Note: the PDK is modified. The flow below ran on ASAP7 with modified .lib files, in which the cells' delays, pin capacitances and power were randomly rescaled. The results are therefore not those of the original ASAP7. The other PDK files (.lef, .gds, wire RC) are unchanged.

==> config.mk <==
export PLATFORM = asap7
export DESIGN_NAME = fetch_sequencer
export DESIGN_NICKNAME = d
export VERILOG_FILES = /design/src/rtl/pipe_defs.sv /design/src/rtl/fetch_sequencer_sat_counter.sv /design/src/rtl/fetch_sequencer.sv
export SDC_FILE = /design/constraint.sdc
export NUM_CORES = 1
export LEC_CHECK = 0
export BUFFER_PORTS_ARGS = -buffer_cell BUFx2_ASAP7_75t_R
export CAP_MARGIN = 20
export CORE_MARGIN = 0.75
export CORE_UTILIZATION = 49
export CORNER = TC
export DETAILED_ROUTE_END_ITERATION = 12
export GPL_ROUTABILITY_DRIVEN = 0
export PLACE_DENSITY = 0.81
export SLEW_MARGIN = 0
export SYNTH_ARGS = -nofsm -noshare
export SYNTH_HDL_FRONTEND = slang
export SYNTH_HIERARCHICAL = 1
export SYNTH_MINIMUM_KEEP_SIZE = 0
export SYNTH_SLANG_ARGS = --single-unit
export TC_NLDM_LIB_FILES = /design/modified/asap7sc7p5t_AO_RVT_TT_nldm_211120.lib /design/modified/asap7sc7p5t_INVBUF_RVT_TT_nldm_220122.lib /design/modified/asap7sc7p5t_OA_RVT_TT_nldm_211120.lib /design/modified/asap7sc7p5t_SIMPLE_RVT_TT_nldm_211120.lib /design/modified/asap7sc7p5t_SEQ_RVT_TT_nldm_220123.lib
==> constraint.sdc <==
# times in ps, capacitances in fF
create_clock -name CLOCK -period 250 [get_ports CLOCK]
set_input_delay 12.5 -clock CLOCK [delete_from_list [all_inputs] [get_ports CLOCK]]
set_output_delay 12.5 -clock CLOCK [all_outputs]
set_load 0.5 [all_outputs]
==> src/rtl/pipe_defs.sv <==
// Shared IF-stage definitions: widths, reset PC, PC step
// and the fetch sequencer state encodings.
package pipe_defs;

  localparam int PC_W     = 6;
  localparam int INSTR_W  = 16;
  localparam int RESET_PC = 0;
  localparam int PC_STEP  = 2;

  localparam logic [1:0] S_INIT  = 2'd0;
  localparam logic [1:0] S_RUN   = 2'd1;
  localparam logic [1:0] S_REDIR = 2'd2;

endpackage

==> src/rtl/fetch_sequencer_sat_counter.sv <==
// Saturating up-counter used to count taken redirects.
// Holds at all-ones instead of wrapping.
module sat_counter #(
  parameter int W = 8
) (
  input  logic         clk_i,
  input  logic         rst_n_i,
  input  logic         inc_i,
  output logic [W-1:0] cnt_o
);

  logic [W-1:0] cnt_q;
  logic [W-1:0] cnt_d;

  // next count: step up unless already saturated
  always_comb begin
    cnt_d = cnt_q;
    if (inc_i && (cnt_q != {W{1'b1}})) begin
      cnt_d = cnt_q + W'(1);
    end
  end

  // count register with synchronous clear
  always_ff @(posedge clk_i) begin
    if (!rst_n_i) begin
      cnt_q <= '0;
    end else begin
      cnt_q <= cnt_d;
    end
  end

  assign cnt_o = cnt_q;

endmodule

==> src/rtl/fetch_sequencer.sv <==
// IF-stage PC sequencer: owns the PC, drives the instruction
// memory address/flush and tags returned words with PC/valid.
module fetch_sequencer #(
  parameter int PC_W     = pipe_defs::PC_W,
  parameter int INSTR_W  = pipe_defs::INSTR_W,
  parameter int RESET_PC = pipe_defs::RESET_PC,
  parameter int PC_STEP  = pipe_defs::PC_STEP
) (
  input  logic               CLOCK,
  input  logic               in_rst_n,
  input  logic               in_stall,
  input  logic               in_br_taken,
  input  logic [PC_W-1:0]    in_br_target,
  input  logic [INSTR_W-1:0] in_instrn,
  output logic [PC_W-1:0]    out_pc,
  output logic               out_mem_flush,
  output logic [INSTR_W-1:0] out_if_instrn,
  output logic [PC_W-1:0]    out_if_pc,
  output logic               out_if_valid,
  output logic [7:0]         out_redirects
);

  import pipe_defs::*;

  logic [1:0]      state_q;
  logic [1:0]      state_d;
  logic [PC_W-1:0] pc_d;
  logic [PC_W-1:0] if_pc_d;
  logic            if_valid_d;
  logic            flush_d;
  logic            redir_inc;

  // next-state: branch beats stall beats sequential advance
  always_comb begin
    state_d    = state_q;
    pc_d       = out_pc;
    if_pc_d    = out_if_pc;
    if_valid_d = out_if_valid;
    redir_inc  = 1'b0;
    case (state_q)
      S_INIT: begin
        state_d    = S_RUN;
        pc_d       = PC_W'(RESET_PC);
        if_valid_d = 1'b0;
      end
      S_RUN, S_REDIR: begin
        if (in_br_taken) begin
          state_d    = S_REDIR;
          pc_d       = in_br_target;
          if_valid_d = 1'b0;
          redir_inc  = 1'b1;
        end else if (in_stall) begin
          if (state_q == S_REDIR) begin
            if_valid_d = 1'b0;
          end
        end else begin
          state_d    = S_RUN;
          if_pc_d    = out_pc;
          if_valid_d = 1'b1;
          pc_d       = out_pc + PC_W'(PC_STEP);
        end
      end
      default: begin
        state_d    = S_INIT;
        pc_d       = PC_W'(RESET_PC);
        if_valid_d = 1'b0;
      end
    endcase
    flush_d = (state_d != S_RUN);
  end

  // state and IF output registers, synchronous reset
  always_ff @(posedge CLOCK) begin
    if (!in_rst_n) begin
      state_q       <= S_INIT;
      out_pc        <= PC_W'(RESET_PC);
      out_if_pc     <= '0;
      out_if_valid  <= 1'b0;
      out_mem_flush <= 1'b1;
    end else begin
      state_q       <= state_d;
      out_pc        <= pc_d;
      out_if_pc     <= if_pc_d;
      out_if_valid  <= if_valid_d;
      out_mem_flush <= flush_d;
    end
  end

  sat_counter #(
    .W(8)
  ) u_redir_cnt (
    .clk_i  (CLOCK),
    .rst_n_i(in_rst_n),
    .inc_i  (redir_inc),
    .cnt_o  (out_redirects)
  );

  assign out_if_instrn = in_instrn;

endmodule

==> asap7_excerpts/config.mk <==
# Excerpt of asap7/config.mk
# The design's config.mk overrides what is set with ?=.
export DONT_USE_CELLS          = *x1p*_ASAP7* *xp*_ASAP7*
export DONT_USE_CELLS          += SDF* ICG*
export PLACE_DENSITY ?= 0.60
export MIN_ROUTING_LAYER       ?= M2
export MIN_CLK_ROUTING_LAYER   ?= M4
export MAX_ROUTING_LAYER       ?= M7
==> asap7_excerpts/tech.lef <==
# Excerpt of asap7/lef/asap7_tech_1x_201209.lef
LAYER M1
  TYPE ROUTING ;
  DIRECTION VERTICAL ;
  PITCH 0.036 ;
  WIDTH 0.018 ;
END M1
LAYER M2
  TYPE ROUTING ;
  DIRECTION HORIZONTAL ;
  WIDTH 0.018 ;
  PITCH 0.045 0.036 ;
END M2
LAYER M3
  TYPE ROUTING ;
  DIRECTION VERTICAL ;
  PITCH 0.036 ;
  WIDTH 0.018 ;
END M3
LAYER M4
  TYPE ROUTING ;
  DIRECTION HORIZONTAL ;
  PITCH 0.048 ;
  WIDTH 0.024 ;
END M4
LAYER M5
  TYPE ROUTING ;
  DIRECTION VERTICAL ;
  PITCH 0.048 ;
  WIDTH 0.024 ;
END M5
LAYER M6
  TYPE ROUTING ;
  DIRECTION HORIZONTAL ;
  PITCH 0.064 ;
  WIDTH 0.032 ;
END M6
LAYER M7
  TYPE ROUTING ;
  DIRECTION VERTICAL ;
  PITCH 0.064 ;
  WIDTH 0.032 ;
  TYPE ROUTING ;
  DIRECTION VERTICAL ;
END M7
# Excerpt of asap7/lef/asap7sc7p5t_28_R_1x_220121a.lef
SITE asap7sc7p5t
  CLASS CORE ;
  SIZE 0.054 BY 0.270 ;
END asap7sc7p5t
==> asap7_excerpts/setRC.tcl <==
# Excerpt of asap7/setRC.tcl
# kohm/um and fF/um, for estimates until the routed wires are extracted.
set_layer_rc -layer M2 -resistance 4.62311E-02 -capacitance 1.84542E-01
set_layer_rc -layer M3 -resistance 3.63251E-02 -capacitance 1.53955E-01
set_layer_rc -layer M4 -resistance 2.03083E-02 -capacitance 1.89434E-01
set_layer_rc -layer M5 -resistance 1.93005E-02 -capacitance 1.71593E-01
set_layer_rc -layer M6 -resistance 1.18619E-02 -capacitance 1.76146E-01
set_layer_rc -layer M7 -resistance 1.25311E-02 -capacitance 1.47030E-01
set_wire_rc -signal -resistance 3.23151E-02 -capacitance 1.73323E-01
set_wire_rc -clock -resistance 5.13971E-02 -capacitance 1.44549E-01
==> asap7_excerpts/modified/cells.lib <==
/* modified .lib (not the original values) */
/* Excerpt of the modified library that the flow read. It holds, for a selection of cell families,
   the type with the most total area after synthesis (run 1). Some cells of the worst setup path
   after synthesis (run 1) are included. Delay tables are given for some arcs of that path, cut to
   the rows and columns near its slews and loads. Where several tables fit an arc's edges, the
   slowest sets its delay; tables that set no delay on this path are left out. The other tables are
   samples, cut to their first index points. All files have the units and conditions of the first.
   Other cells, attributes and tables are omitted. */
/* /design/modified/asap7sc7p5t_AO_RVT_TT_nldm_211120.lib (modified) */
library (asap7sc7p5t_AO_RVT_TT_nldm_211120) {
  delay_model : table_lookup;
  capacitive_load_unit (1,ff);
  leakage_power_unit : "1pW";
  time_unit : "1ps";
  voltage_unit : "1V";
  nom_voltage : 0.7;
  lu_table_template (delay_template_7x7_x1) {
    variable_1 : input_net_transition;
    variable_2 : total_output_net_capacitance;
  }
  cell (AO21x1_ASAP7_75t_R) {
    area : 0.08748;
    leakage_power () {
      value : 169.866;
    }
    pin (Y) {
      direction : output;
      function : "(A1 * A2) + (B)";
    }
    pin (A1) {
      direction : input;
      capacitance : 0.461501;
      rise_capacitance : 0.461501;
      fall_capacitance : 0.454408;
    }
    pin (A2) {
      direction : input;
      capacitance : 0.473117;
      rise_capacitance : 0.473117;
      fall_capacitance : 0.472776;
    }
    pin (B) {
      direction : input;
      capacitance : 0.473712;
      rise_capacitance : 0.468543;
      fall_capacitance : 0.473712;
    }
  }
  cell (AOI21x1_ASAP7_75t_R) {
    area : 0.11664;
    pin (Y) {
      direction : output;
      function : "(!A1 * !B) + (!A2 * !B)";
      timing () {
        related_pin : "A2";
        timing_sense : negative_unate;
        timing_type : combinational;
        cell_rise (delay_template_7x7_x1) {
          index_1 ("10, 20");
          index_2 ("0.36, 0.72");
          values ( \
            "10.0009, 11.3922", \
            "12.2197, 13.834" \
          );
        }
      }
    }
    pin (A1) {
      direction : input;
      capacitance : 0.923392;
      rise_capacitance : 0.912029;
      fall_capacitance : 0.923392;
    }
    pin (A2) {
      direction : input;
      capacitance : 0.79953;
      rise_capacitance : 0.79953;
      fall_capacitance : 0.798846;
    }
    pin (B) {
      direction : input;
      capacitance : 0.941527;
      rise_capacitance : 0.941527;
      fall_capacitance : 0.939892;
    }
  }
}
/* /design/modified/asap7sc7p5t_INVBUF_RVT_TT_nldm_220122.lib (modified) */
library (asap7sc7p5t_INVBUF_RVT_TT_nldm_211120) {
  lu_table_template (delay_template_7x7_x1) {
    variable_1 : input_net_transition;
    variable_2 : total_output_net_capacitance;
  }
  power_lut_template (power_template_7x7_x1) {
    variable_1 : input_transition_time;
    variable_2 : total_output_net_capacitance;
  }
  cell (BUFx2_ASAP7_75t_R) {
    area : 0.0729;
    leakage_power () {
      value : 152.797;
    }
    pin (Y) {
      direction : output;
      function : "A";
      timing () {
        related_pin : "A";
        timing_sense : positive_unate;
        timing_type : combinational;
        cell_rise (delay_template_7x7_x1) {
          index_1 ("5, 10");
          index_2 ("1.44, 2.88");
          values ( \
            "9.08372, 10.8622", \
            "10.0372, 11.7783" \
          );
        }
      }
      internal_power () {
        related_pin : "A";
        rise_power (power_template_7x7_x1) {
          index_1 ("5, 10, 20");
          index_2 ("1.44, 2.88");
          values ( \
            "0.225931, 0.236735", \
            "0.221192, 0.2311", \
            "0.211329, 0.217654" \
          );
        }
      }
    }
    pin (A) {
      direction : input;
      capacitance : 0.486194;
      rise_capacitance : 0.486194;
      fall_capacitance : 0.486149;
    }
  }
  cell (INVx1_ASAP7_75t_R) {
    area : 0.04374;
    leakage_power () {
      value : 85.9468;
    }
    pin (Y) {
      direction : output;
      function : "!A";
      timing () {
        related_pin : "A";
        timing_sense : negative_unate;
        timing_type : combinational;
        cell_fall (delay_template_7x7_x1) {
          index_1 ("5, 10, 20");
          index_2 ("0.72, 1.44, 2.88");
          values ( \
            "4.38378, 6.12924, 9.54701", \
            "5.6305, 7.41651, 10.8309", \
            "7.37745, 9.76324, 13.4332" \
          );
        }
      }
    }
    pin (A) {
      direction : input;
      capacitance : 0.77491;
      rise_capacitance : 0.77491;
      fall_capacitance : 0.774559;
    }
  }
}
/* /design/modified/asap7sc7p5t_OA_RVT_TT_nldm_211120.lib (modified) */
library (asap7sc7p5t_OA_RVT_TT_nldm_211120) {
  lu_table_template (delay_template_7x7_x1) {
    variable_1 : input_net_transition;
    variable_2 : total_output_net_capacitance;
  }
  power_lut_template (power_template_7x7_x1) {
    variable_1 : input_transition_time;
    variable_2 : total_output_net_capacitance;
  }
  cell (OA211x2_ASAP7_75t_R) {
    area : 0.11664;
    leakage_power () {
      value : 207.564;
    }
    pin (Y) {
      direction : output;
      function : "(A1 * B * C) + (A2 * B * C)";
      timing () {
        related_pin : "A1";
        timing_sense : positive_unate;
        timing_type : combinational;
        cell_rise (delay_template_7x7_x1) {
          index_1 ("5, 10");
          index_2 ("1.44, 2.88, 5.76");
          values ( \
            "14.5876, 16.9091, 20.7851", \
            "15.3689, 17.6933, 21.5648" \
          );
        }
      }
      internal_power () {
        related_pin : "C";
        when : "(!A1 * A2 * B)";
        rise_power (power_template_7x7_x1) {
          index_1 ("5, 10, 20");
          index_2 ("1.44, 2.88, 5.76");
          values ( \
            "0.204345, 0.211057, 0.219633", \
            "0.202205, 0.209068, 0.218233", \
            "0.20068, 0.207017, 0.215631" \
          );
        }
      }
    }
    pin (A1) {
      direction : input;
      capacitance : 0.434402;
      rise_capacitance : 0.429979;
      fall_capacitance : 0.434402;
    }
    pin (A2) {
      direction : input;
      capacitance : 0.460048;
      rise_capacitance : 0.459819;
      fall_capacitance : 0.460048;
    }
    pin (B) {
      direction : input;
      capacitance : 0.350493;
      rise_capacitance : 0.350493;
      fall_capacitance : 0.344919;
    }
    pin (C) {
      direction : input;
      capacitance : 0.359964;
      rise_capacitance : 0.359964;
      fall_capacitance : 0.352312;
    }
  }
}
/* /design/modified/asap7sc7p5t_SIMPLE_RVT_TT_nldm_211120.lib (modified) */
library (asap7sc7p5t_SIMPLE_RVT_TT_nldm_211120) {
  lu_table_template (delay_template_7x7_x1) {
    variable_1 : input_net_transition;
    variable_2 : total_output_net_capacitance;
  }
  cell (AND2x2_ASAP7_75t_R) {
    area : 0.08748;
    leakage_power () {
      value : 164.765;
    }
    pin (Y) {
      direction : output;
      function : "(A * B)";
      timing () {
        related_pin : "B";
        timing_sense : positive_unate;
        timing_type : combinational;
        cell_rise (delay_template_7x7_x1) {
          index_1 ("20, 40, 80");
          index_2 ("1.44, 2.88, 5.76, 11.52");
          values ( \
            "20.9584, 24.0719, 29.5435, 39.7676", \
            "25.3915, 28.5812, 34.1157, 44.3033", \
            "31.255, 34.4794, 40.0563, 50.3589" \
          );
        }
      }
    }
    pin (A) {
      direction : input;
      capacitance : 0.613824;
      rise_capacitance : 0.613824;
      fall_capacitance : 0.597031;
    }
    pin (B) {
      direction : input;
      capacitance : 0.668429;
      rise_capacitance : 0.668052;
      fall_capacitance : 0.668429;
    }
  }
  cell (NAND3x1_ASAP7_75t_R) {
    area : 0.16038;
    leakage_power () {
      value : 118.156;
    }
    pin (Y) {
      direction : output;
      function : "(!A) + (!B) + (!C)";
      timing () {
        related_pin : "A";
        timing_sense : negative_unate;
        timing_type : combinational;
        cell_rise (delay_template_7x7_x1) {
          index_1 ("5, 10");
          index_2 ("0.72, 1.44, 2.88");
          values ( \
            "8.35891, 11.1043, 16.2241", \
            "9.76814, 12.5293, 17.6629" \
          );
        }
      }
    }
    pin (A) {
      direction : input;
      capacitance : 1.20303;
      rise_capacitance : 1.20202;
      fall_capacitance : 1.20303;
    }
    pin (B) {
      direction : input;
      capacitance : 1.17211;
      rise_capacitance : 1.17211;
      fall_capacitance : 1.12267;
    }
    pin (C) {
      direction : input;
      capacitance : 1.12344;
      rise_capacitance : 1.12344;
      fall_capacitance : 1.06933;
    }
  }
  cell (NOR2x1_ASAP7_75t_R) {
    area : 0.08748;
    leakage_power () {
      value : 146.072;
    }
    pin (Y) {
      direction : output;
      function : "(!A * !B)";
      timing () {
        related_pin : "A";
        timing_sense : negative_unate;
        timing_type : combinational;
        cell_rise (delay_template_7x7_x1) {
          index_1 ("5, 10");
          index_2 ("0.72, 1.44, 2.88");
          values ( \
            "5.41275, 7.04902, 10.2725", \
            "6.28966, 7.93885, 11.1791" \
          );
        }
      }
    }
    pin (A) {
      direction : input;
      capacitance : 1.02139;
      rise_capacitance : 0.983018;
      fall_capacitance : 1.02139;
    }
    pin (B) {
      direction : input;
      capacitance : 1.03752;
      rise_capacitance : 1.03752;
      fall_capacitance : 1.035;
    }
  }
  cell (OR3x1_ASAP7_75t_R) {
    area : 0.08748;
    leakage_power () {
      value : 104.714;
    }
    pin (Y) {
      direction : output;
      function : "(A) + (B) + (C)";
    }
    pin (A) {
      direction : input;
      capacitance : 0.556018;
      rise_capacitance : 0.556018;
      fall_capacitance : 0.554047;
    }
    pin (B) {
      direction : input;
      capacitance : 0.519878;
      rise_capacitance : 0.509238;
      fall_capacitance : 0.519878;
    }
    pin (C) {
      direction : input;
      capacitance : 0.520147;
      rise_capacitance : 0.508515;
      fall_capacitance : 0.520147;
    }
  }
  cell (OR4x1_ASAP7_75t_R) {
    area : 0.10206;
    pin (Y) {
      direction : output;
      function : "(A) + (B) + (C) + (D)";
      timing () {
        related_pin : "B";
        timing_sense : positive_unate;
        timing_type : combinational;
        cell_fall (delay_template_7x7_x1) {
          index_1 ("10, 20");
          index_2 ("0.72, 1.44, 2.88, 5.76");
          values ( \
            "28.9913, 32.3359, 37.7439, 46.794", \
            "30.7798, 34.1154, 39.5229, 48.58" \
          );
        }
      }
    }
    pin (A) {
      direction : input;
      capacitance : 0.560404;
      rise_capacitance : 0.560404;
      fall_capacitance : 0.556948;
    }
    pin (B) {
      direction : input;
      capacitance : 0.518744;
      rise_capacitance : 0.50861;
      fall_capacitance : 0.518744;
    }
    pin (C) {
      direction : input;
      capacitance : 0.51491;
      rise_capacitance : 0.504807;
      fall_capacitance : 0.51491;
    }
    pin (D) {
      direction : input;
      capacitance : 0.533198;
      rise_capacitance : 0.521504;
      fall_capacitance : 0.533198;
    }
  }
  cell (XNOR2x1_ASAP7_75t_R) {
    area : 0.17496;
    leakage_power () {
      value : 234.671;
    }
    pin (Y) {
      direction : output;
      function : "(A * B) + (!A * !B)";
    }
    pin (A) {
      direction : input;
      capacitance : 1.3828;
      rise_capacitance : 1.35259;
      fall_capacitance : 1.3828;
    }
    pin (B) {
      direction : input;
      capacitance : 1.37988;
      rise_capacitance : 1.36995;
      fall_capacitance : 1.37988;
    }
  }
  cell (XOR2x2_ASAP7_75t_R) {
    area : 0.16038;
    pin (Y) {
      direction : output;
      function : "(A * !B) + (!A * B)";
      timing () {
        related_pin : "B";
        timing_sense : negative_unate;
        timing_type : combinational;
        when : "A";
        cell_rise (delay_template_7x7_x1) {
          index_1 ("20, 40");
          index_2 ("2.88, 5.76");
          values ( \
            "39.8683, 46.1172", \
            "45.5727, 51.8175" \
          );
        }
      }
    }
    pin (A) {
      direction : input;
      capacitance : 0.837962;
      rise_capacitance : 0.763624;
      fall_capacitance : 0.837962;
    }
    pin (B) {
      direction : input;
      capacitance : 0.884548;
      rise_capacitance : 0.884548;
      fall_capacitance : 0.877547;
    }
  }
}
/* /design/modified/asap7sc7p5t_SEQ_RVT_TT_nldm_220123.lib (modified) */
library (asap7sc7p5t_SEQ_RVT_TT_nldm_220123) {
  lu_table_template (delay_template_7x7) {
    variable_1 : input_net_transition;
    variable_2 : total_output_net_capacitance;
  }
  power_lut_template (passive_power_template_7x1) {
    variable_1 : input_transition_time;
  }
  cell (DFFHQNx1_ASAP7_75t_R) {
    area : 0.2916;
    leakage_power () {
      value : 365.282;
    }
    pin (QN) {
      direction : output;
      function : "IQN";
      timing () {
        related_pin : "CLK";
        timing_sense : non_unate;
        timing_type : rising_edge;
        cell_fall (delay_template_7x7) {
          index_1 ("5, 10");
          index_2 ("2.88, 5.76");
          values ( \
            "54.8188, 66.3752", \
            "56.4353, 67.9921" \
          );
        }
      }
    }
    pin (CLK) {
      direction : input;
      capacitance : 0.460494;
      rise_capacitance : 0.460233;
      fall_capacitance : 0.460494;
      internal_power () {
        when : "(!D * !QN)";
        fall_power (passive_power_template_7x1) {
          index_1 ("5, 10, 20");
          values ( \
            "0.539407, 0.536181, 0.530636" \
          );
        }
      }
    }
    pin (D) {
      direction : input;
      capacitance : 0.542057;
      rise_capacitance : 0.542057;
      fall_capacitance : 0.539035;
    }
    ff (IQN,IQNN) {
      clocked_on : "CLK";
      next_state : "!D";
    }
  }
}
# results with the modified .lib
# After elaboration in Yosys (flattened, before gate mapping)
# Cells that the tools add are included.
# totals
ff_bits	24
output_inout_bits	38
# classes
n_addsub	2
eq_ne	6
muxes	9
bitwise	4
reduce_logical	6
# ops
cell	n
$mux 6	2
$add 8x1->8 const B	1
$ne 8x8->1 const B	1
$add 6x2->6 const B	1
$ne 2x1->1 const B	3
$mux 1	4
$mux 2	2
$not 1->1	4
$pmux 2 s2	1
$reduce_and 3->1	1
$reduce_or 3->1	1
$eq 2x1->1 const B	1
$eq 2x2->1 const B	1
$logic_not 2->1	1
$reduce_and 2->1	1
$reduce_or 2->1	1
$logic_and 1x1->1	1

# Longest topological paths before layout
# Gate-level depths: netlist (run 1).
# depth
depth_word	4
depth_mapped	7
depth_no_buf	6

# By module
# The synthesis (run 1) kept the hierarchy.
# modules_own_cells
module	n_inst	cells_each	area_each_um2	seq_area_each_um2
fetch_sequencer	1	117	13.516	4.666
sat_counter	1	47	5.890	2.333

# Worst setup path before layout (run 1)
# OpenSTA, ideal clock, no wires.
# synth_path
kind	register to register
startpoint	reg state_q[1]
endpoint	reg u_redir_cnt.cnt_q[7], in the netlist u_redir_cnt/cnt_o[7]
setup_ps	19.2
arrival_time_ps	212.5
slack_ps	18.3
path_stages_with_launch	7
n_path_buf	0
period_less_slack_ps	231.7
cell_sequence	DFFHQNx1 -> XOR2x2 -> AND2x2 -> INVx1 -> OR4x1 -> OR3x1 -> AOI21x1
# synth_via
elab_chain_len	4
elab_cells_between_ends	5
cone_classes	eq/ne (2); mux (1); reduce/logical (2)
# synth_rtl
element	line	text
from (decl)	fetch_sequencer.sv:25	logic [1:0] state_q;
from (signal assigned)	fetch_sequencer.sv:81	state_q <= state_d;
$eq 2x2->1 or $eq 2x1->1 (tied branches)	fetch_sequencer.sv:40	case (state_q)
$reduce_or 2->1 (*)	fetch_sequencer.sv:40	
$mux 1 (*)	fetch_sequencer.sv:40	
net redir_inc	fetch_sequencer.sv:31	logic redir_inc;
$logic_and 1x1->1 (*)	fetch_sequencer_sat_counter.sv:18	if (inc_i && (cnt_q != {W{1'b1}})) begin
to (signal assigned)	fetch_sequencer_sat_counter.sv:28	cnt_q <= cnt_d;
to (decl)	fetch_sequencer_sat_counter.sv:12	logic [W-1:0] cnt_q;
# Mark *: on every way through the listed nets, which the timed path passes. The rest lies on a longest branch.
# A chain may end at the register's enable or synchronous reset.

# Worst setup path in the final report (run 1)
# Same ends and word-level chain as after synthesis.

# The excerpt's cells in the synthesized netlist (run 1)
# synth_cell_usage
cell	n	area_um2
DFFHQNx1	24	6.998
BUFx2	31	2.260
OA211x2	13	1.516
INVx1	28	1.225
AO21x1	9	0.787
AND2x2	8	0.700
NOR2x1	6	0.525
OR3x1	6	0.525
OR4x1	4	0.408
NAND3x1	2	0.321
XNOR2x1	1	0.175
XOR2x2	1	0.160
AOI21x1	1	0.117
other types (14)	30	3.689
total	164	19.406

# Slew, load and delay along the worst setup path after synthesis (run 1)
# OpenSTA, ideal clock, no wires.
# synth_path_start
kind	register to register
launch_clk_at_ps	0.0
# synth_arcs
cell	arc	edges	input_transition_ps	fanout	load_fF	arc_delay_ps	t_out_ps
DFFHQNx1	CLK -> QN	rise -> fall	0.0	5	3.17	54.4	54.4
XOR2x2	B -> Y	fall -> rise	34.2	9	5.03	48.6	102.9
AND2x2	B -> Y	rise -> rise	26.9	5	3.15	26.1	129.1
INVx1	A -> Y	rise -> fall	16.8	3	1.56	9.3	138.4
OR4x1	B -> Y	fall -> fall	10.5	3	2.12	35.0	173.4
OR3x1	C -> Y	fall -> fall	19.6	2	1.26	27.7	201.0
AOI21x1	A2 -> Y	fall -> rise	13.2	1	0.54	11.5	212.5
# synth_capture
arrival_time_ps	212.5
required_time_ps	230.8
slack_ps	18.3

# results with the modified .lib
==> results of run 1 <==
## layer usage
layer / GRT usage / vias up / part of all wire
M4: 0.0283 / 46 / 0.090
M3: 0.143 / 68 / 0.48
M2: 0.148 / 640 / 0.36
M1: - / 518 / -
M5: 0.0343 / 4 / 0.068
M7: 0 / - / 0
M6: 0.00229 / 0 / 0
## per-stage QoR
step | utilization | instance area (um^2) | power [mW] | worst slack [ps]
after global routing | 0.540 | 21.0 | 0.229 | 18.2
after CTS | 0.540 | 21.0 | 0.223 | 25.1
after floorplan | - | 19.4 | 0.163 | 18.3
final | 0.540 | 21.0 | 0.221 | 24.3
after detailed placement | 0.526 | 20.5 | 0.165 | 21.5
after global placement | 0.526 | 20.5 | 0.164 | 27.0
## flip-flops by register name, summed over array words and instances, names as in the netlist
signal,flops
out_if_pc,6
out_if_valid,1
out_mem_flush,1
out_pc,6
state_q,2
u_redir_cnt/cnt_o,8
## cell families after synthesis
group	after synthesis	share of synthesized area
AO/OA/AOI/OAI	34	0.202
XOR/XNOR	3	0.0255
buffers and inverters	62	0.199
flip-flops	24	0.361
AND/OR/NAND/NOR	41	0.213
## area by class of cell
cell class	instances	area [um^2]
Clock buffer	4	0.335
Fill cell	206	17.9
Inverter	28	1.22
Multi-Input combinational cell	78	8.54
Sequential cell	24	7.00
Tap cell	46	1.34
Timing Repair Buffer	35	2.57
## worst paths after layout
kind | start | to | slack [ps] | cells past startpoint
worst max-delay path | state_q[1] | u_redir_cnt/cnt_o[7] | 24 | 6
worst min-delay path | in_rst_n | out_mem_flush | 4 | 3
worst max register to register | state_q[1] | u_redir_cnt/cnt_o[7] | 24 | 6
worst min register to register | u_redir_cnt/cnt_o[7] | u_redir_cnt/cnt_o[7] | 52 | 1
## report_power, final
group	switching (mW)	internal (mW)	leakage (nW)
Combinational	0.0179	0.0251	15.5
Sequential	0.00507	0.114	8.46
Clock	0.0329	0.0259	0.382
Total	0.0559	0.165	24.3
## what timing repair did
| item | 4_1_cts | 5_1_grt |
|---|---|---|
| setup endpoints to repair | 0 | 0 |
| hold buffers | 3 | 0 |
| setup buffers | 0 | 0 |
| endpoints found under the hold margin | 4 | 0 |
## cell usage in the layout (no fill, tap or decap)
cell,count
AND2x2,8
AND3x1,3
AND4x1,2
AND4x2,1
AND5x2,1
AO21x1,9
AOI211x1,3
AOI21x1,1
BUFx2,37
BUFx3,1
BUFx4f,1
DFFHQNx1,24
INVx1,28
NAND2x1,3
NAND3x1,2
NOR2x1,6
NOR3x1,1
OA211x2,13
OA21x2,4
OA31x2,1
OAI21x1,3
OR2x2,4
OR3x1,6
OR4x1,4
XNOR2x1,1
XNOR2x2,1
XOR2x2,1
## worst max-delay path, cell delays in order (launching register included)
cell	delay, ps
DFFHQNx1	63
XOR2x2	41
AND2x2	23
INVx1	10
OR4x1	37
OR3x1	29
AOI21x1	12
==> results.md, run 1 <==
- Mapped Cells: 164
- Post-synth ARST share: 0
- Max transition margin: 0.801
- Initial DRC Count: 1
- Worst-Margin Slew: 63.8 ps
- Final min period: 226 ps
- Pwr Density: 10500 nW/um^2
- Die Y: 7.79 um
- Routed len/inst: 1.51 um
- Yosys warning count: 33
- CP Capture Type: flop
- CP Max Fanout: 5
- Main synth FF type: DFFHQNx1
- Clock latency on the worst-skew pair: 25 ps
- Outcome: completed
- First-pass GRT wire length: 552 um
- Commonest cells in the netlist: BUFx2 (31), INVx1 (28), DFFHQNx1 (24), OA211x2 (13), AO21x1 (9)
- Hpwl dp: 262 um
- Clock Path Buffers: 2
- Initial Util: 0.499
- Post-placement cell count: 208
- Proportion of layout cells with a drive suffix above 1: 0.432
- Area grow syn2layout: 8.26%
- Average cell area after synthesis: 0.118 um^2
- Routed vias/inst: 5.93
- Mapped Nets: 190
- IO Port Bufs: 31
- Startpoint Class: flop
- Pin count of the biggest net entering global routing: 18
- Final setup fails: 0
- Routed wl M3: 155 um
- RSZ-0062 raised after global routing: no
- GRT Overall Usage: 0.0723
- CTS resizes: 0
- Die area: 60.7 um^2
- Synthesized flop and latch total: 24
- CTS tree: built
- Total core area: 38.9 um^2
- Via count: 1276
- Crit path arrival time: 241 ps
- Tcrit/Tclk final: 0.903
- Routed Antenna Nets: 0
- Reg clk slew, reported paths: 21 ps
- Static leakage: 24.3 nW
- Fmax: 4.43 GHz
- Root Driver: BUFx2
- Die extent in x: 7.79 um
- CP Class: flop to flop
- Final Hold Slack: 3.69 ps
- Register area share after synthesis: 0.361
- Leading post-synthesis cells by cell area: DFFHQNx1 (36%), BUFx2 (12%), OA211x2 (7.8%)
- Worst vdd ir: 3430 uV
- I/O pin count: 64
- Diodes inserted: 0
- Final hold vios: 0
- Hold Crit Class: primary input to flop
- Synth cell types: 27
- Drc violations: 0
- Congestion Overflow GR: 0
- Top-area cell type share of the netlist area: 0.361
- Fin. max-slew vios: 0
- WL M2: 116 um
- Synthesized cell area: 19.4 um^2
- Clock sink total: 24
- M4 routed WL: 29 um
- Worst endpoint required time: 266 ps
- Rows: 23
- Inserted Clock Buffers: 3
- H-tree Lvls: 1
- Detailed Routing Iterations Pass 1: 3
- Final Net Count: 196
- Cell taking the most area after synthesis: DFFHQNx1
- Most frequent cell after synthesis: BUFx2
- Number of global-route vias before repair: 1260
- Clk_skew: 2.25 ps
- Max Cap Viol: 0
- Routed Wire Length: 324 um
- Final non-filler cell total: 215
- Setup TNS: 0 ps
Power figures use the tool's default switching activity.
==> run 2, diff against run 1 <==
CELL_PAD_IN_SITES_DETAIL_PLACEMENT = 1   (was default)
CELL_PAD_IN_SITES_GLOBAL_PLACEMENT = 1   (was default)
CORE_UTILIZATION = 36   (was 49)
PLACE_DENSITY = default   (was 0.81)
PLACE_DENSITY_LB_ADDON = 0.1   (was default)
# results with the modified .lib
==> results.md, run 2 (same netlist as run 1, synthesis figures left out) <==
- Register area: 7.00 um^2
- First-pass GRT wire length: 598 um
- Fin. max-slew vios: 0
- Post-Place Setup Slack: 19.4 ps
- FF-to-FF path depth: 6
- Switch share: 0.265
- Worst setup path startpoint: state_q[1]
- Comb power frac: 0.205
- Worst vdd ir: 1830 uV
- Total chip power: 0.212 mW
- GRT Overall Usage: 0.0593
- CTS tree: built
- Final Net Count: 196
- CP Max Fanout: 5
- Max FFs per register: 8
- Routed vias/inst: 5.78
- Clock latency on the worst-skew pair: 25 ps
- RSZ-0062 raised after global routing: no
- Detailed Routing Iterations Pass 1: 2
- CTS resizes: 0
- Int Power: 0.156 mW
- Clock Path Buffers: 2
- Crit path arrival time: 243 ps
- Number of global-route vias before repair: 1336
- CP Class: flop to flop
- Routed Antenna Nets: 0
- Setup TNS: 0 ps
- Tcrit/Tclk final: 0.911
- Commonest non-fill, non-tap cell in the layout: BUFx2
- Fmax: 4.39 GHz
- Hpwl dp: 279 um
- Max transition margin: 0.799
- Rows: 26
- Final setup fails: 0
- Final Hold Slack: 3.21 ps
- Diodes inserted: 0
- Worst-Margin Slew: 64.2 ps
- IO Port Bufs: 31
- Die extent in x: 8.84 um
- Psw: 0.0562 mW
- Area grow syn2layout: 8.56%
- Static leakage: 24.2 nW
- Commonest cells after routing, fill and taps aside: BUFx2 (37), INVx1 (28), DFFHQNx1 (24), OA211x2 (13), AO21x1 (9)
- Via count: 1271
- Final non-filler cell total: 220
- Setup crit end: u_redir_cnt/cnt_o[7]
- Setup WS post-layout: 22.4 ps
- Final hold vios: 0
- Clock Power Share: 0.233
- Setup repair bufs after CTS: 0
- Die area: 78.2 um^2
- Hold Crit Class: primary input to flop
- Max Cap Viol: 0
- R2R setup slack: 22 ps
- Routed len/inst: 1.61 um
- H-tree Lvls: 1
- Pin count of the biggest net entering global routing: 18
- Drc violations: 0
- Fillers: 336
- Critical register-to-register path startpoint: state_q[1]
- CP Capture Type: flop
- I/O pin count: 64
- Total core area: 51.2 um^2
- Initial Util: 0.379
- Congestion Overflow GR: 0
- Proportion of layout cells with a drive suffix above 1: 0.429
- Area of the multi-input gates: 8.54 um^2
- Routed Wire Length: 354 um
- Initial DRC Count: 16
- Worst endpoint required time: 266 ps
- Startpoint Class: flop
- Sequential power share: 0.562
- Clock sink total: 24
- Root Driver: BUFx2
- Inserted Clock Buffers: 3
- Worst reg2reg path endpoint: u_redir_cnt/cnt_o[7]
- Clk_skew: 2.36 ps
- Reg clk slew, reported paths: 21 ps
- Outcome: completed
- Post-placement cell count: 214
- Die Y: 8.84 um
- Final min period: 228 ps
- Pwr Density: 10000 nW/um^2
[run 2: cell types whose count changed in the layout (fill, tap and decap cells not counted)]
cell,previous run,this run
BUFx4f,1,0
[run 2: power by group through the flow]
stage	logic (mW)	registers, mW	clock network (mW)
after CTS	0.0438	0.119	0.0507
after global placement	0.0422	0.123	0
after global routing	0.0459	0.119	0.0542
after detailed placement	0.0428	0.123	0
after floorplan	0.0411	0.121	0
final	0.0434	0.119	0.0493
[run 2: final cells by class]
cell class | count | area share
Inverter | 28 | 0.0581
Tap cell | 52 | 0.0720
Multi-Input combinational cell | 78 | 0.406
Clock buffer | 3 | 0.0104
Sequential cell | 24 | 0.332
Timing Repair Buffer | 35 | 0.122
[run 2: stage by stage]
step | util | cell area, um^2
2_1_floorplan | - | 19.4
3_3_place_gp | 0.403 | 20.6
3_5_place_dp | 0.403 | 20.6
4_1_cts | 0.412 | 21.1
5_1_grt | 0.412 | 21.1
6_report | 0.412 | 21.1
[run 2: repair_timing]
item | 4_1_cts | 5_1_grt
endpoints found under the hold margin | 3 | 0
hold buffers | 3 | 0
endpoints found under the setup margin | 0 | 0
[run 2: critical path: stages, from the launching register on]
cell and delay (ps):
DFFHQNx1 63, XOR2x2 41, AND2x2 23, INVx1 10
OR4x1 36, OR3x1 30, AOI21x1 13
[run 2: how the worst min path moves through the flow]
stage	slack (ps)	from	end	cells after the start
4_1_cts	3	in_rst_n	out_mem_flush	3
3_3_place_gp	25	in_instrn[11]	out_if_instrn[11]	0
5_1_grt	2	in_rst_n	out_mem_flush	3
6_report	3	in_rst_n	out_mem_flush	3
3_5_place_dp	25	in_instrn[11]	out_if_instrn[11]	0
2_1_floorplan	17	in_rst_n	u_redir_cnt/cnt_o[7]	2
[run 2: metal layers]
metal  wire, um  part of all wire  vias up  GRT usage
M1            -                 -      517          -
M4           22             0.062       40     0.0186
M3          161              0.45       63      0.110
M7            0                 0        -          0
M2          155              0.44      651      0.135
M5           15             0.042        0     0.0252
M6            0                 0        0          0
==> run 3, diff against run 2 <==
BUFFER_PORTS_ARGS = default   (was -buffer_cell BUFx2_ASAP7_75t_R)
CORE_UTILIZATION = 45   (was 36)
DONT_BUFFER_PORTS = 1   (was default)
# results with the modified .lib
==> results.md, run 3 (same netlist as run 1, synthesis figures left out) <==
- Clock sink total: 24
- Reg clk slew, reported paths: 20 ps
- CP Capture Type: flop
- Routed Wire Length: 366 um
- Fin. max-slew vios: 0
- Setup repair bufs after CTS: 0
- Max Cap Viol: 0
- First-pass GRT wire length: 580 um
- Proportion of layout cells with a drive suffix above 1: 0.347
- GRT Overall Usage: 0.0697
- Outcome: completed
- Post-placement cell count: 180
- Clock Path Buffers: 2
- Routed len/inst: 1.88 um
- Commonest non-fill, non-tap cell in the layout: INVx1
- Crit path arrival time: 239 ps
- Psw: 0.0519 mW
- Final setup fails: 0
- I/O pin count: 64
- Hpwl dp: 279 um
- CTS resizes: 0
- CTS tree: built
- Post-place instance area: 18.3 um^2
- Worst setup path startpoint: state_q[1]
- Delay of the slowest critical-path stage: 62 ps
- Register area: 7.00 um^2
- Die extent in x: 8.07 um
- Routed vias/inst: 6.28
- Design Area, Final: 19.4 um^2
- CP Cell Sequence: XOR2x2 -> AND2x2 -> INVx1 -> OR4x1 -> OR3x1 -> AOI21x1
- RSZ-0062 raised after global routing: no
- Root Driver: BUFx2
- Area of the multi-input gates: 8.54 um^2
- Inserted Clock Buffers: 3
- Hold Crit Class: primary input to flop
- Final non-filler cell total: 195
- Post-Place Setup Slack: 22.3 ps
- Total core area: 42.3 um^2
- Pwr Density: 10500 nW/um^2
- Total chip power: 0.204 mW
- Final min period: 224 ps
- Drc violations: 0
- Worst vdd ir: 2240 uV
- Sequential power share: 0.581
- Pin count of the biggest net entering global routing: 15
- Startpoint Class: flop
- Worst endpoint required time: 265 ps
- CP Class: flop to flop
- Area grow syn2layout: 0.150%
- H-tree Lvls: 1
- Comb power frac: 0.184
- Hold Crit Start: in_stall
- Max FFs per register: 8
- Congestion Overflow GR: 0
- Critical register-to-register path startpoint: state_q[1]
- Commonest cells after routing, fill and taps aside: INVx1 (28), DFFHQNx1 (24), BUFx2 (15), OA211x2 (13), AO21x1 (9)
- Detailed Routing Iterations Pass 1: 2
- Fmax: 4.47 GHz
- Slowest-stage cell, CP: DFFHQNx1
- Static leakage: 21.7 nW
- Final Net Count: 175
- Worst-Margin Slew: 66.2 ps
- Tcrit/Tclk final: 0.895
- Via count: 1224
- Initial DRC Count: 19
- CP Max Fanout: 5
- Number of global-route vias before repair: 1210
- Rows: 24
- Int Power: 0.152 mW
- Fillers: 290
- Final hold vios: 0
- Clock latency on the worst-skew pair: 24 ps
- Routed Antenna Nets: 0
- Initial Util: 0.458
- Die Y: 8.07 um
- Clk_skew: 1.64 ps
- Setup TNS: 0 ps
- Clock Power Share: 0.235
- IO Port Bufs: 0
- Die area: 65.1 um^2
- Max transition margin: 0.793
- Diodes inserted: 0
- Switch share: 0.255
- Setup WS post-layout: 26.2 ps
==> run 3: changes by cell type in the layout (fill, tap and decap cells not counted), sizes merged <==
cell | previous run | this run
BUF | 38 | 17
==> run 3: power groups by stage <==
stage | clock network, mW | logic [mW] | registers (mW)
6_report | 0.0477 | 0.0375 | 0.118
5_1_grt | 0.0515 | 0.0397 | 0.118
4_1_cts | 0.0491 | 0.0374 | 0.118
3_5_place_dp | 0 | 0.0327 | 0.122
3_3_place_gp | 0 | 0.0323 | 0.122
2_1_floorplan | 0 | 0.0411 | 0.121
==> run 3: layer usage <==
layer,routed length [um],vias to the layer above,GRT usage
M4,43,51,0.0410
M6,0,0,0
M7,0,-,0
M1,-,475,-
M5,33,0,0.0405
M3,146,63,0.121
M2,142,635,0.142
==> run 3: layout make-up <==
class | count | share of cell area
inverter | 28 | 0.0630
clock buffer | 3 | 0.0113
timing repair buffer | 14 | 0.0540
tap | 48 | 0.0720
multi-input combinational | 78 | 0.440
sequential | 24 | 0.360
==> run 3: path summary, 6_finish.rpt <==
| path | endpoint | slack, ps | cells after the start |
|---|---|---|---|
| worst max-delay path | u_redir_cnt/cnt_o[7] | 26 | 6 |
| worst min-delay path | out_pc[2] | 2 | 3 |
| worst max register to register | u_redir_cnt/cnt_o[7] | 26 | 6 |
| worst min register to register | u_redir_cnt/cnt_o[7] | 52 | 1 |
==> run 3: stage by stage <==
step	utilization	hold WS (ps)
finish	0.459	2.00
global route	0.459	1.45
CTS	0.457	0.0523
detailed placement	0.433	7.41
global placement	0.433	7.32
floorplan	-	17.5
==> run 3: critical path: cells and delay by family (launching register included) <==
family          cells  cell delay (ps)
compound gates      1               12
buf+inv             1               10
xor+xnor            1               41
flops               1               62
simple gates        3               88
==> run 3: repair_timing <==
action	4_1_cts	5_1_grt
setup endpoints to repair	0	0
hold buffers	11	1
hold endpoints to repair	20	1
